This design was run with a modified .lib file in place of the original IHP SG13G2 PDK's. Gate delays, capacitances and power were changed (see the excerpt below), so these are not the results of the original IHP SG13G2. The PDK's .lef, .gds and wire RC files are unchanged.

[src/rtl/traffic_pkg.sv]
// Shared constants and load-source encoding for the traffic light countdown path.
package traffic_pkg;

   localparam int unsigned CNT_W     = 7;
   localparam int unsigned FIVE_DEF  = 5;
   localparam int unsigned EIGHT_DEF = 8;
   localparam int unsigned MAX_DEF   = 99;

   // Load sources in descending priority order (SRC_NONE = no load this cycle).
   typedef enum logic [2:0] {
      SRC_NONE,
      SRC_INIT,
      SRC_SAVE,
      SRC_RED,
      SRC_YELLOW,
      SRC_GREEN,
      SRC_EIGHT,
      SRC_FIVE
   } load_src_t;

   // Clamp a loaded duration into [1, max_v]; a zero load would skip a phase.
   function automatic logic [CNT_W-1:0] clamp_load(input logic [CNT_W-1:0] v,
                                                   input logic [CNT_W-1:0] max_v);
      logic [CNT_W-1:0] r;
      if (v == '0)
         r = CNT_W'(1);
      else if (v > max_v)
         r = max_v;
      else
         r = v;
      return r;
   endfunction

endpackage

[src/rtl/bin2bcd_reg.sv]
// Registered 7-bit binary to two-digit BCD conversion for the display.
module bin2bcd_reg
   import traffic_pkg::*;
(
   input  logic             clk,
   input  logic             rst,
   input  logic [CNT_W-1:0] bin,
   output logic [3:0]       tens,
   output logic [3:0]       ones
);

   // Split the value into decimal digits, one cycle behind the input.
   always_ff @(posedge clk) begin
      if (rst) begin
         tens <= '0;
         ones <= '0;
      end else begin
         tens <= 4'(bin / CNT_W'(10));
         ones <= 4'(bin % CNT_W'(10));
      end
   end

endmodule

[src/rtl/traffic_countdown_timer.sv]
// Seconds countdown for the traffic light controller: strobe-driven reloads,
// prescaled 1 s decrement, pause hold, BCD digits and an expiry pulse.
module traffic_countdown_timer
   import traffic_pkg::*;
#(
   parameter int unsigned CLK_DIV   = 100_000_000,
   parameter int unsigned DIV_W     = 27,
   parameter int unsigned FIVE_VAL  = FIVE_DEF,
   parameter int unsigned EIGHT_VAL = EIGHT_DEF,
   parameter int unsigned MAX_VAL   = MAX_DEF
) (
   input  logic             clk,
   input  logic             rst,
   input  logic             pause_r,
   input  logic             green_s,
   input  logic             yellow_s,
   input  logic             red_s,
   input  logic             five_time,
   input  logic             eight_time,
   input  logic             save_s,
   input  logic             init_s,
   input  logic [CNT_W-1:0] green_time,
   input  logic [CNT_W-1:0] yellow_time,
   input  logic [CNT_W-1:0] red_time,
   input  logic [CNT_W-1:0] p_rest_time,
   output logic [CNT_W-1:0] rest_time,
   output logic [3:0]       tens,
   output logic [3:0]       ones,
   output logic             expired
);

   load_src_t        load_src;
   logic [CNT_W-1:0] raw_val;
   logic [CNT_W-1:0] load_val;
   logic             load_en;
   logic [DIV_W-1:0] presc;
   logic             tick;

   // Pick the highest-priority strobe and its raw load value.
   always_comb begin
      load_src = SRC_NONE;
      raw_val  = '0;
      if (init_s) begin
         load_src = SRC_INIT;
      end else if (save_s) begin
         load_src = SRC_SAVE;
         raw_val  = p_rest_time;
      end else if (red_s) begin
         load_src = SRC_RED;
         raw_val  = red_time;
      end else if (yellow_s) begin
         load_src = SRC_YELLOW;
         raw_val  = yellow_time;
      end else if (green_s) begin
         load_src = SRC_GREEN;
         raw_val  = green_time;
      end else if (eight_time) begin
         load_src = SRC_EIGHT;
         raw_val  = CNT_W'(EIGHT_VAL);
      end else if (five_time) begin
         load_src = SRC_FIVE;
         raw_val  = CNT_W'(FIVE_VAL);
      end
   end

   assign load_en  = (load_src != SRC_NONE);
   assign load_val = (load_src == SRC_INIT) ? '0 : clamp_load(raw_val, CNT_W'(MAX_VAL));
   assign tick     = !pause_r && (presc == DIV_W'(CLK_DIV - 1));

   // Count state: loads win over ticks, pause freezes prescaler and count.
   always_ff @(posedge clk) begin
      if (rst) begin
         rest_time <= '0;
         presc     <= '0;
         expired   <= 1'b0;
      end else if (load_en) begin
         rest_time <= load_val;
         presc     <= '0;
         expired   <= 1'b0;
      end else if (!pause_r) begin
         if (tick)
            presc <= '0;
         else
            presc <= presc + DIV_W'(1);
         if (tick && rest_time != '0)
            rest_time <= rest_time - CNT_W'(1);
         expired <= tick && (rest_time == CNT_W'(1));
      end else begin
         expired <= 1'b0;
      end
   end

   bin2bcd_reg u_bcd (
      .clk  (clk),
      .rst  (rst),
      .bin  (rest_time),
      .tens (tens),
      .ones (ones)
   );

endmodule

[config.mk]
export PLATFORM = ihp-sg13g2
export DESIGN_NAME = traffic_countdown_timer
export DESIGN_NICKNAME = d
export VERILOG_FILES = /design/src/rtl/traffic_pkg.sv /design/src/rtl/bin2bcd_reg.sv /design/src/rtl/traffic_countdown_timer.sv
export SDC_FILE = /design/constraint.sdc
export NUM_CORES = 1
export LEC_CHECK = 0
export BUFFER_PORTS_ARGS = -buffer_cell sg13g2_buf_2
export CAP_MARGIN = 40
export CORE_MARGIN = 17
export CORE_UTILIZATION = 57
export DETAILED_ROUTE_END_ITERATION = 6
export LIB_FILES = /design/modified/sg13g2_stdcell_typ_1p20V_25C.lib
export PLACE_DENSITY = 0.91
export SETUP_SLACK_MARGIN = 0.5
export SLEW_MARGIN = 5
export SYNTH_ARGS = -nofsm -noshare
export SYNTH_HDL_FRONTEND = slang
export SYNTH_SLANG_ARGS = --single-unit
[constraint.sdc]
create_clock -name clk -period 2.5 [get_ports clk]
set_input_delay 0.25 -clock clk [delete_from_list [all_inputs] [get_ports clk]]
set_output_delay 0.25 -clock clk [all_outputs]
set_load 0.02 [all_outputs]
[ihp-sg13g2_excerpts/config.mk]
# From ihp-sg13g2/config.mk (excerpt)
# A value set with ?= is a default, which the design's own settings replace.
export DONT_USE_CELLS += \
sg13g2_lgcp_1 \
sg13g2_sighold \
sg13g2_slgcp_1 \
sg13g2_dfrbp_2
export CORE_MARGIN ?= 17.5
export PLACE_DENSITY ?= 0.65
export MIN_ROUTING_LAYER    ?= Metal2
export MAX_ROUTING_LAYER    ?= Metal5
[ihp-sg13g2_excerpts/tech.lef]
# From ihp-sg13g2/lef/sg13g2_tech.lef (excerpt)
LAYER Metal1
  TYPE ROUTING ;
  DIRECTION HORIZONTAL ;
  PITCH 0.42 ;
  WIDTH 0.16 ;
END Metal1
LAYER Metal2
  TYPE ROUTING ;
  DIRECTION VERTICAL ;
  PITCH 0.48 ;
  WIDTH 0.20 ;
END Metal2
LAYER Metal3
  TYPE ROUTING ;
  DIRECTION HORIZONTAL ;
  PITCH 0.42 ;
  WIDTH 0.20 ;
END Metal3
LAYER Metal4
  TYPE ROUTING ;
  DIRECTION VERTICAL ;
  PITCH 0.48 ;
  WIDTH 0.20 ;
END Metal4
LAYER Metal5
  TYPE ROUTING ;
  DIRECTION HORIZONTAL ;
  PITCH 0.42 ;
  WIDTH 0.20 ;
END Metal5
# From ihp-sg13g2/lef/sg13g2_stdcell.lef (excerpt)
SITE CoreSite
  CLASS CORE ;
  SIZE 0.48 BY 3.78 ;
END CoreSite
[ihp-sg13g2_excerpts/setRC.tcl]
# From ihp-sg13g2/setRC.tcl (excerpt)
# Resistance in kohm and capacitance in pF, per um of wire. Final timing uses extracted values instead.
set_layer_rc -layer Metal2 -resistance 2.53519E-03 -capacitance 1.69121E-04
set_layer_rc -layer Metal3 -resistance 1.54329E-03 -capacitance 1.82832E-04
set_layer_rc -layer Metal4 -resistance 6.31424E-04 -capacitance 1.66454E-04
set_layer_rc -layer Metal5 -resistance 6.84051E-04 -capacitance 8.57431E-05
set_wire_rc -signal -resistance 2.07259E-03 -capacitance 1.73072E-04
set_wire_rc -clock -resistance 2.48603E-03 -capacitance 1.44812E-04
[ihp-sg13g2_excerpts/modified/cells.lib]
/* modified .lib: these are not the original PDK's values */
/* An excerpt, not the whole library; the values are the modified ones that the flow read. It holds,
   for a selection of cell families, the type with the most total area after synthesis. It also
   covers part of the worst setup path after synthesis. Delay tables are given for some arcs of that
   path, cut to the rows and columns near its slews and loads. Of an arc's conditions, only those
   that set its delay on the path are kept. The other tables are samples, cut to their first index
   points. Everything else is left out. */
/* /design/modified/sg13g2_stdcell_typ_1p20V_25C.lib (modified) */
library (sg13g2_stdcell_typ_1p20V_25C) {
  delay_model : table_lookup;
  capacitive_load_unit (1,pf);
  leakage_power_unit : "1pW";
  time_unit : "1ns";
  voltage_unit : "1V";
  input_threshold_pct_fall : 50;
  input_threshold_pct_rise : 50;
  nom_voltage : 1.2;
  output_threshold_pct_fall : 50;
  output_threshold_pct_rise : 50;
  slew_lower_threshold_pct_fall : 20;
  slew_lower_threshold_pct_rise : 20;
  slew_upper_threshold_pct_fall : 80;
  slew_upper_threshold_pct_rise : 80;
  power_lut_template (POWER_7x7ds1) {
    variable_1 : input_transition_time;
    variable_2 : total_output_net_capacitance;
  }
  lu_table_template (TIMING_DELAY_7x7ds1) {
    variable_1 : input_net_transition;
    variable_2 : total_output_net_capacitance;
  }
  power_lut_template (passive_POWER_7x1ds1) {
    variable_1 : input_transition_time;
  }
  cell (sg13g2_a21oi_1) {
    area : 9.072;
    cell_leakage_power : 54.949;
    pin (Y) {
      direction : "output";
      function : "!((A1*A2)+B1)";
      max_capacitance : 0.3;
      timing () {
        related_pin : "A1";
        timing_sense : negative_unate;
        timing_type : combinational;
        cell_rise (TIMING_DELAY_7x7ds1) {
          index_1 ("0.0186, 0.0966");
          index_2 ("0.001, 0.0234");
          values ( \
            "0.0487866, 0.185851", \
            "0.0755537, 0.219608" \
          );
        }
      }
      internal_power () {
        related_pin : "B1";
        rise_power (POWER_7x7ds1) {
          index_1 ("0.0186, 0.0966");
          index_2 ("0.001, 0.0234, 0.039");
          values ( \
            "0.00280007, 0.00335874, 0.00330721", \
            "0.00272585, 0.00304801, 0.00310798" \
          );
        }
      }
    }
    pin (A1) {
      direction : "input";
      capacitance : 0.0030742;
    }
    pin (A2) {
      direction : "input";
      capacitance : 0.00311048;
    }
    pin (B1) {
      direction : "input";
      capacitance : 0.00293586;
    }
  }
  cell (sg13g2_and2_1) {
    area : 9.072;
    cell_leakage_power : 86.6943;
    pin (X) {
      direction : "output";
      function : "(A*B)";
      max_capacitance : 0.3;
      timing () {
        related_pin : "A";
        timing_sense : positive_unate;
        timing_type : combinational;
        cell_rise (TIMING_DELAY_7x7ds1) {
          index_1 ("0.174, 0.3294, 0.6408");
          index_2 ("0.001, 0.0234, 0.039");
          values ( \
            "0.224869, 0.357567, 0.44001", \
            "0.280996, 0.419178, 0.501161", \
            "0.355837, 0.507671, 0.589455" \
          );
        }
      }
    }
    pin (A) {
      direction : "input";
      capacitance : 0.00249171;
    }
    pin (B) {
      direction : "input";
      capacitance : 0.0024854;
    }
  }
  cell (sg13g2_buf_1) {
    area : 7.2576;
    cell_leakage_power : 54.0553;
    pin (X) {
      direction : "output";
      function : "A";
      max_capacitance : 0.3;
    }
    pin (A) {
      direction : "input";
      capacitance : 0.00258026;
    }
  }
  cell (sg13g2_buf_2) {
    area : 9.072;
    pin (X) {
      direction : "output";
      function : "A";
      max_capacitance : 0.6;
      timing () {
        related_pin : "A";
        timing_sense : positive_unate;
        timing_type : combinational;
        cell_rise (TIMING_DELAY_7x7ds1) {
          index_1 ("0.0186, 0.0966");
          index_2 ("0.001, 0.0468, 0.078");
          values ( \
            "0.0661606, 0.148918, 0.200561", \
            "0.11034, 0.194373, 0.245959" \
          );
        }
      }
    }
    pin (A) {
      direction : "input";
      capacitance : 0.00298596;
    }
  }
  cell (sg13g2_dfrbpq_1) {
    area : 48.9888;
    cell_leakage_power : 275.679;
    pin (Q) {
      direction : "output";
      function : "IQ";
      max_capacitance : 0.3;
      timing () {
        related_pin : "CLK";
        timing_sense : non_unate;
        timing_type : rising_edge;
        cell_rise (TIMING_DELAY_7x7ds1) {
          index_1 ("0.0186, 0.0966, 0.174");
          index_2 ("0.001, 0.0234");
          values ( \
            "0.215711, 0.305747", \
            "0.267559, 0.358389", \
            "0.302982, 0.393645" \
          );
        }
      }
    }
    pin (CLK) {
      direction : "input";
      capacitance : 0.0034344;
      internal_power () {
        rise_power (passive_POWER_7x1ds1) {
          index_1 ("0.0186, 0.0966, 0.174");
          values ( \
            "0.00938978, 0.00906142, 0.00908386" \
          );
        }
      }
    }
    pin (D) {
      direction : "input";
      capacitance : 0.00176033;
    }
    pin (RESET_B) {
      direction : "input";
      capacitance : 0.00630746;
    }
    ff (IQ,IQN) {
      clear : "RESET_B'";
      clocked_on : "CLK";
      next_state : "D";
    }
  }
  cell (sg13g2_inv_1) {
    area : 5.4432;
    cell_leakage_power : 34.0217;
    pin (Y) {
      direction : "output";
      function : "!(A)";
      max_capacitance : 0.3;
      timing () {
        related_pin : "A";
        timing_sense : negative_unate;
        timing_type : combinational;
        cell_rise (TIMING_DELAY_7x7ds1) {
          index_1 ("0.0186, 0.0966, 0.174");
          index_2 ("0.001, 0.0234, 0.039");
          values ( \
            "0.0302301, 0.124798, 0.188361", \
            "0.0585551, 0.187247, 0.253343", \
            "0.0727052, 0.236714, 0.310518" \
          );
        }
      }
    }
    pin (A) {
      direction : "input";
      capacitance : 0.00355564;
    }
  }
  cell (sg13g2_mux2_1) {
    area : 18.144;
    cell_leakage_power : 93.6088;
    pin (X) {
      direction : "output";
      function : "(!S*A0)+(S*A1)";
      max_capacitance : 0.3;
      timing () {
        related_pin : "A0";
        timing_sense : positive_unate;
        timing_type : combinational;
        cell_rise (TIMING_DELAY_7x7ds1) {
          index_1 ("0.0186, 0.0966, 0.174");
          index_2 ("0.001, 0.0234");
          values ( \
            "0.125975, 0.238582", \
            "0.182603, 0.295741", \
            "0.221138, 0.3357" \
          );
        }
      }
    }
    pin (A0) {
      direction : "input";
      capacitance : 0.00297519;
    }
    pin (A1) {
      direction : "input";
      capacitance : 0.00308653;
    }
    pin (S) {
      direction : "input";
      capacitance : 0.00540383;
    }
  }
  cell (sg13g2_nand3_1) {
    area : 9.072;
    cell_leakage_power : 42.7206;
    pin (Y) {
      direction : "output";
      function : "!(A*B*C)";
      max_capacitance : 0.3;
    }
    pin (A) {
      direction : "input";
      capacitance : 0.00400288;
    }
    pin (B) {
      direction : "input";
      capacitance : 0.00418319;
    }
    pin (C) {
      direction : "input";
      capacitance : 0.00414105;
    }
  }
  cell (sg13g2_nand4_1) {
    area : 10.8864;
    pin (Y) {
      direction : "output";
      function : "!(A*B*C*D)";
      max_capacitance : 0.3;
      timing () {
        related_pin : "D";
        timing_sense : negative_unate;
        timing_type : combinational;
        cell_fall (TIMING_DELAY_7x7ds1) {
          index_1 ("0.0186, 0.0966, 0.174, 0.3294");
          index_2 ("0.001, 0.0234, 0.039");
          values ( \
            "0.0920815, 0.289588, 0.425617", \
            "0.120761, 0.321883, 0.458313", \
            "0.140415, 0.347914, 0.484941", \
            "0.169264, 0.392957, 0.533429" \
          );
        }
      }
    }
    pin (A) {
      direction : "input";
      capacitance : 0.00399073;
    }
    pin (B) {
      direction : "input";
      capacitance : 0.00418437;
    }
    pin (C) {
      direction : "input";
      capacitance : 0.00421041;
    }
    pin (D) {
      direction : "input";
      capacitance : 0.00416908;
    }
  }
  cell (sg13g2_nor2_1) {
    area : 7.2576;
    cell_leakage_power : 31.5109;
    pin (Y) {
      direction : "output";
      function : "!(A+B)";
      max_capacitance : 0.3;
      internal_power () {
        related_pin : "B";
        rise_power (POWER_7x7ds1) {
          index_1 ("0.0186, 0.0966, 0.174");
          index_2 ("0.001, 0.0234");
          values ( \
            "0.00208262, 0.00247215", \
            "0.00200484, 0.002236", \
            "0.00214851, 0.00221537" \
          );
        }
      }
    }
    pin (A) {
      direction : "input";
      capacitance : 0.00294946;
    }
    pin (B) {
      direction : "input";
      capacitance : 0.00283149;
    }
  }
  cell (sg13g2_nor2_2) {
    area : 10.8864;
    pin (Y) {
      direction : "output";
      function : "!(A+B)";
      max_capacitance : 0.3;
      timing () {
        related_pin : "B";
        timing_sense : negative_unate;
        timing_type : combinational;
        cell_rise (TIMING_DELAY_7x7ds1) {
          index_1 ("0.0186, 0.0966");
          index_2 ("0.001, 0.0234");
          values ( \
            "0.0587051, 0.18771", \
            "0.0974955, 0.251827" \
          );
        }
      }
    }
    pin (A) {
      direction : "input";
      capacitance : 0.00562922;
    }
    pin (B) {
      direction : "input";
      capacitance : 0.00543619;
    }
  }
  cell (sg13g2_o21ai_1) {
    area : 9.072;
    cell_leakage_power : 84.8488;
    pin (Y) {
      direction : "output";
      function : "!((A1+A2)*B1)";
      max_capacitance : 0.3;
      timing () {
        related_pin : "A1";
        timing_sense : negative_unate;
        timing_type : combinational;
        cell_rise (TIMING_DELAY_7x7ds1) {
          index_1 ("0.0186, 0.0966");
          index_2 ("0.001, 0.0234");
          values ( \
            "0.0782046, 0.261644", \
            "0.111558, 0.299557" \
          );
        }
      }
    }
    pin (A1) {
      direction : "input";
      capacitance : 0.00360756;
    }
    pin (A2) {
      direction : "input";
      capacitance : 0.00357444;
    }
    pin (B1) {
      direction : "input";
      capacitance : 0.0034343;
    }
  }
  cell (sg13g2_or4_1) {
    area : 14.5152;
    cell_leakage_power : 49.6436;
    pin (X) {
      direction : "output";
      function : "(A+B+C+D)";
      max_capacitance : 0.3;
      timing () {
        related_pin : "A";
        timing_sense : positive_unate;
        timing_type : combinational;
        cell_rise (TIMING_DELAY_7x7ds1) {
          index_1 ("0.0186, 0.0966, 0.174");
          index_2 ("0.001, 0.0234, 0.039");
          values ( \
            "0.099974, 0.203043, 0.268436", \
            "0.163732, 0.266575, 0.331991", \
            "0.207791, 0.312461, 0.377638" \
          );
        }
      }
    }
    pin (A) {
      direction : "input";
      capacitance : 0.00354535;
    }
    pin (B) {
      direction : "input";
      capacitance : 0.0034211;
    }
    pin (C) {
      direction : "input";
      capacitance : 0.00337621;
    }
    pin (D) {
      direction : "input";
      capacitance : 0.00326374;
    }
  }
  cell (sg13g2_tiehi) {
    area : 7.2576;
    cell_leakage_power : 48.1949;
    pin (L_HI) {
      direction : "output";
      function : "1";
    }
  }
  cell (sg13g2_xor2_1) {
    area : 14.5152;
    cell_leakage_power : 142.309;
    pin (X) {
      direction : "output";
      function : "(A^B)";
      max_capacitance : 0.3;
      timing () {
        related_pin : "B";
        timing_sense : positive_unate;
        timing_type : combinational;
        when : "!A";
        cell_fall (TIMING_DELAY_7x7ds1) {
          index_1 ("0.0966, 0.174");
          index_2 ("0.001, 0.0234, 0.039");
          values ( \
            "0.126761, 0.197223, 0.237329", \
            "0.150779, 0.223015, 0.263601" \
          );
        }
      }
    }
    pin (A) {
      direction : "input";
      capacitance : 0.00557291;
    }
    pin (B) {
      direction : "input";
      capacitance : 0.00498154;
    }
  }
}
# results with the modified .lib
# == Cells and area after synthesis, for the excerpt's cell types ==
# synth_cell_usage
lib_cell,n,total_area_um2
dfrbpq_1,43,2106.5
nor2_1,58,420.9
a21oi_1,29,263.1
xor2_1,13,188.7
nand3_1,20,181.4
inv_1,25,136.1
o21ai_1,15,136.1
nand4_1,12,130.6
buf_1,15,108.9
or4_1,6,87.1
and2_1,8,72.6
mux2_1,4,72.6
nor2_2,3,32.7
buf_2,3,27.2
tiehi,1,7.3
types not in the excerpt (18),140,1552.9
all cells,395,5524.6

# == Slew, load and delay along the worst setup path after synthesis ==
# Ideal clock, no wire load.
# synth_path_start
kind,register -> register
launch_clk_at_ns,0.0000
# synth_path_arcs
lib_cell,arc,edge_in_out,input_slew_ns,fanout,output_load_pF,arc_delay_ns,t_out_ns
dfrbpq_1,CLK->Q,rise->rise,0.0000,5,0.0226,0.2899,0.2899
nand4_1,D->Y,rise->fall,0.1380,5,0.0228,0.3303,0.6202
nor3_2,B->Y,fall->rise,0.3111,5,0.0184,0.4052,1.0254
and2_1,A->X,rise->rise,0.3383,1,0.0030,0.2957,1.3212
buf_2,A->X,rise->rise,0.0718,5,0.0223,0.1351,1.4563
nand4_1,D->Y,rise->fall,0.0682,1,0.0049,0.1451,1.6014
xor2_1,B->X,fall->fall,0.1191,1,0.0053,0.1473,1.7488
nor2_2,B->Y,fall->rise,0.0769,1,0.0018,0.0926,1.8414
# synth_capture
arrival_ns,1.8414
t_required_ns,2.3178
slack_ns,0.4763

# results with the modified .lib
==> Implementation_results.wiki <==
{| class="wikitable"
! Metric !! Value
|-
| Fraction of final layout cells with drive strength greater than 1 || a little over a fifth
|-
| Final hold violation count || 0
|-
| Die area || 0.0175 mm^2
|-
| Pin count of the biggest net entering global routing || 9
|-
| Detailed-placement wirelength estimate || a little under 9000 um
|-
| Remaining design rule violation count || 0
|-
| Post-synthesis area per instance || approximately 14 um^2
|-
| Fin Clk Skew || between 8 and 9 ps
|-
| H-tree level count || 3
|-
| Pre-Repair DR Iteration Count || 5
|-
| Vias in the first global route || 3035
|-
| Fraction of the cycle the final worst path needs || 79.2%
|-
| Number of buffers added by the clock tree synthesis step || 9
|-
| N_taps || 0
|-
| Final hold slack || 152 ps
|-
| Critical path start-end classification || flip-flop to flip-flop
|-
| Critical path data arrival time || between 2000 and 2500 ps
|-
| Rel. slew slack || about three quarters
|-
| Area of the core region || around 0.009 mm^2
|-
| Static leakage || roughly 130 nW
|-
| Post-layout net count || 580
|-
| Post-route antenna net violation count || 0
|-
| Metal2 Resource Use GR || 23.3%
|-
| Cell area after placement || around 0.0063 mm^2
|-
| Ratio of routed vias to standard cells || ~6.0
|-
| Diodes inserted || 0
|-
| Die extent in y || between 100 and 150 um
|-
| Dominant cell type by area after synthesis || dfrbpq_1
|-
| Data required, critical path || about 2600 ps
|-
| Clock latency at the later pin of the worst-skew pair || about 290 ps
|-
| GRT overflow || 0
|-
| Final worst setup slack || a little over 500 ps
|-
| Worst Reg2Reg Path Length in Cells || 8
|-
| Fraction of the yosys area taken by sequential cells || between 30% and 40%
|-
| Final weighted congestion in routability-driven placement || around 0.59
|-
| Leading post-synthesis cells by cell area || dfrbpq_1 (38%), nor2_1 (7.6%), a21oi_1 (4.8%)
|-
| Peak-usage layer in the global routing report || Metal2
|-
| Outcome || finished, final reports clean
|-
| Initial Utilization || between 50 and 60%
|-
| # fillers || 403
|-
| Worst r2r src || presc[23]
|-
| Final standard cell utilization of the core || about 75%
|-
| Top-Level Pins || 54
|-
| Hold-fix buffers at CTS || 0
|-
| CTS sink cnt || 43
|-
| Sequential standard cell area || about 0.0021 mm^2
|-
| PD cells || ~200 mW/mm^2
|-
| Post-Synthesis Cells || 395
|-
| Maximum frequency from static timing analysis || a little over 500 MHz
|-
| Most frequent cells in the layout || buf_2 (62), nor2_1 (54), buf_1 (53), tiehi (43), dfrbpq_1 (31)
|-
| Primary flip-flop cell chosen by synthesis mapping || dfrbpq_1
|-
| Setup repair after global routing missed its margin || true
|-
| Setup_tns || 0 ps
|-
| Highest ir drop seen on vdd || between 1 and 1.5 mV
|-
| Area taken by multi-input logic gates || approximately 0.0032 mm^2
|-
| Total of buffers placed on input and output ports || 53
|-
| Endpoint of the most critical setup path || rest_time[4]
|-
| Max Fanout on Critical Path || 5
|-
| CP endpoint kind || flip-flop
|-
| Total global-route track usage || under 10%
|-
| FF+latch count, synth || 43
|-
| Total standard cell area after synthesis || between 0.005 and 0.006 mm^2
|-
| Maximum buffer depth of the clock tree || 2
|-
| Worst flop-to-flop path endpoint || rest_time[4]
|-
| Setup-failing EPs final || 0
|-
| Initial DRC count || 417
|-
| Post-route cell area || between 0.006 and 0.007 mm^2
|-
| Crit. Startpoint || presc[23]
|-
| Routed WL || about 12000 um
|-
| Max-slew violation count || 0
|-
| Pre-CTS WS || 202 ps
|-
| Startpoint types || flip-flop
|-
| Number of max-fanout violations in the final report || 0
|-
| Worst hold path type || input port to flip-flop
|-
| Fraction of synthesized cell area taken by the top area cell type || between 30% and 40%
|-
| Avg WL per Cell || approximately 22 um
|-
| Clock tree from TritonCTS || built
|-
| Root cell of the clock tree || buf_4
|-
| Synth warn || 1
|-
| Number of antenna violations at the first check in global routing || 0
|-
| Wire length of the first global-routing pass || 18100 um
|-
| Die width || between 100 and 150 um
|-
| Standard-cell row count || 25
|-
| Clock-pin slew on the worst setup and hold paths || approximately 60 ps
|-
| Setup slack, reg-to-reg || between 500 and 600 ps
|-
| Most common library cell in the layout ignoring fill and taps || buf_2
|-
| Worst slew pin tran || roughly 600 ps
|-
| Count of maximum capacitance violations || 0
|-
| Metal4 track utilization from global routing || 0.107%
|-
| Distinct cell type count after synthesis || 33
|-
| Global routing usage on Metal3 || between 10% and 20%
|-
| Signed area change from the synthesized netlist to the final layout || 25.3%
|-
| Final min period || between 1500 and 2000 ps
|-
| Count of vias placed by the detailed router || approximately 3.3k
|}
-- flip-flops by register name, summed over array words and instances (netlist names) --
register    count
presc          27
rest_time       7
u_bcd.ones      4
u_bcd.tens      4
expired         1
-- critical path: stages, from the launching register on --
cell and delay (ps):
dfrbpq_1 330, nand4_1 230, buf_1 160, nor3_2 310
nand3_1 160, buf_4 140, nor3_2 190, xnor2_1 140
o21ai_1 120
-- cells in the mapped netlist, types with 4 or more instances --
cell       n
xnor2_1   12
a21o_1    10
xor2_1    13
or2_1      7
nand2_1   24
a221oi_1  13
nand3b_1   5
dfrbpq_1  43
o21ai_1   15
nand3_1   20
nor4_1    11
inv_1     25
a22oi_1    7
nand2b_1   8
nor3_2     5
and2_1     8
nor3_1    17
buf_4      4
buf_1     15
nor2b_1    8
mux2_1     4
or4_1      6
a21oi_1   29
nor2_1    58
nand4_1   12
-- kinds of logic after synthesis --
| kind of cell | after synthesis | synth area share, % |
|---|---|---|
| other | 1 | 0.131 |
| DFF | 43 | 38.1 |
| xor gates and xnor gates | 25 | 6.57 |
| muxes | 4 | 1.31 |
| AOI/OAI and AO/OA | 74 | 14.3 |
| buffers and inverters | 47 | 5.98 |
| and+or+nand+nor | 201 | 33.6 |
-- layout make-up --
class	count	share of cell area, %
clock inverter	5	0.393
sequential	43	30.7
clock buffer	11	2.10
tie	43	4.51
timing repair buffer	116	14.1
multi-input combinational	304	46.2
inverter	25	1.97
-- metrics by stage --
step / power [mW] / std cells
detailed placement: 1.00 / 498
CTS: 1.36 / 524
global placement: 0.998 / 498
floorplan: 0.937 / 437
finish: 1.37 / 547
global route: 1.42 / 547
-- power by group --
group          total, mW  switching (mW)  internal [mW]
registers          0.808         0.00691          0.801
logic              0.198           0.112         0.0857
clock network      0.365           0.178          0.187
total               1.37           0.297           1.07
-- what timing repair did --
item,4_1_cts,5_1_grt
resized for setup,7,27
pin swaps,5,20
setup buffers,10,23
endpoints found under the setup margin,21,26
-- how the worst min path moves through the flow --
stage | from | end | slack (ps) | cells past startpoint
after floorplan | presc[18] | presc[18] | 410 | 2
after global placement | presc[18] | presc[18] | 440 | 2
after detailed placement | presc[26] | presc[26] | 450 | 2
after CTS | rst | rest_time[3] | 150 | 2
after global routing | rst | rest_time[3] | 150 | 2
final | rst | rest_time[3] | 150 | 2
-- routing by layer --
| layer | wire length (um) | vias up | part of all wire [%] |
|---|---|---|---|
| Metal1 | - | 1675 | - |
| Metal2 | 6030 | 1427 | 51 |
| Metal3 | 4970 | 170 | 42 |
| Metal4 | 829 | 0 | 7.0 |
| Metal5 | 0 | - | 0 |
(Power assumes the default switching activity.)
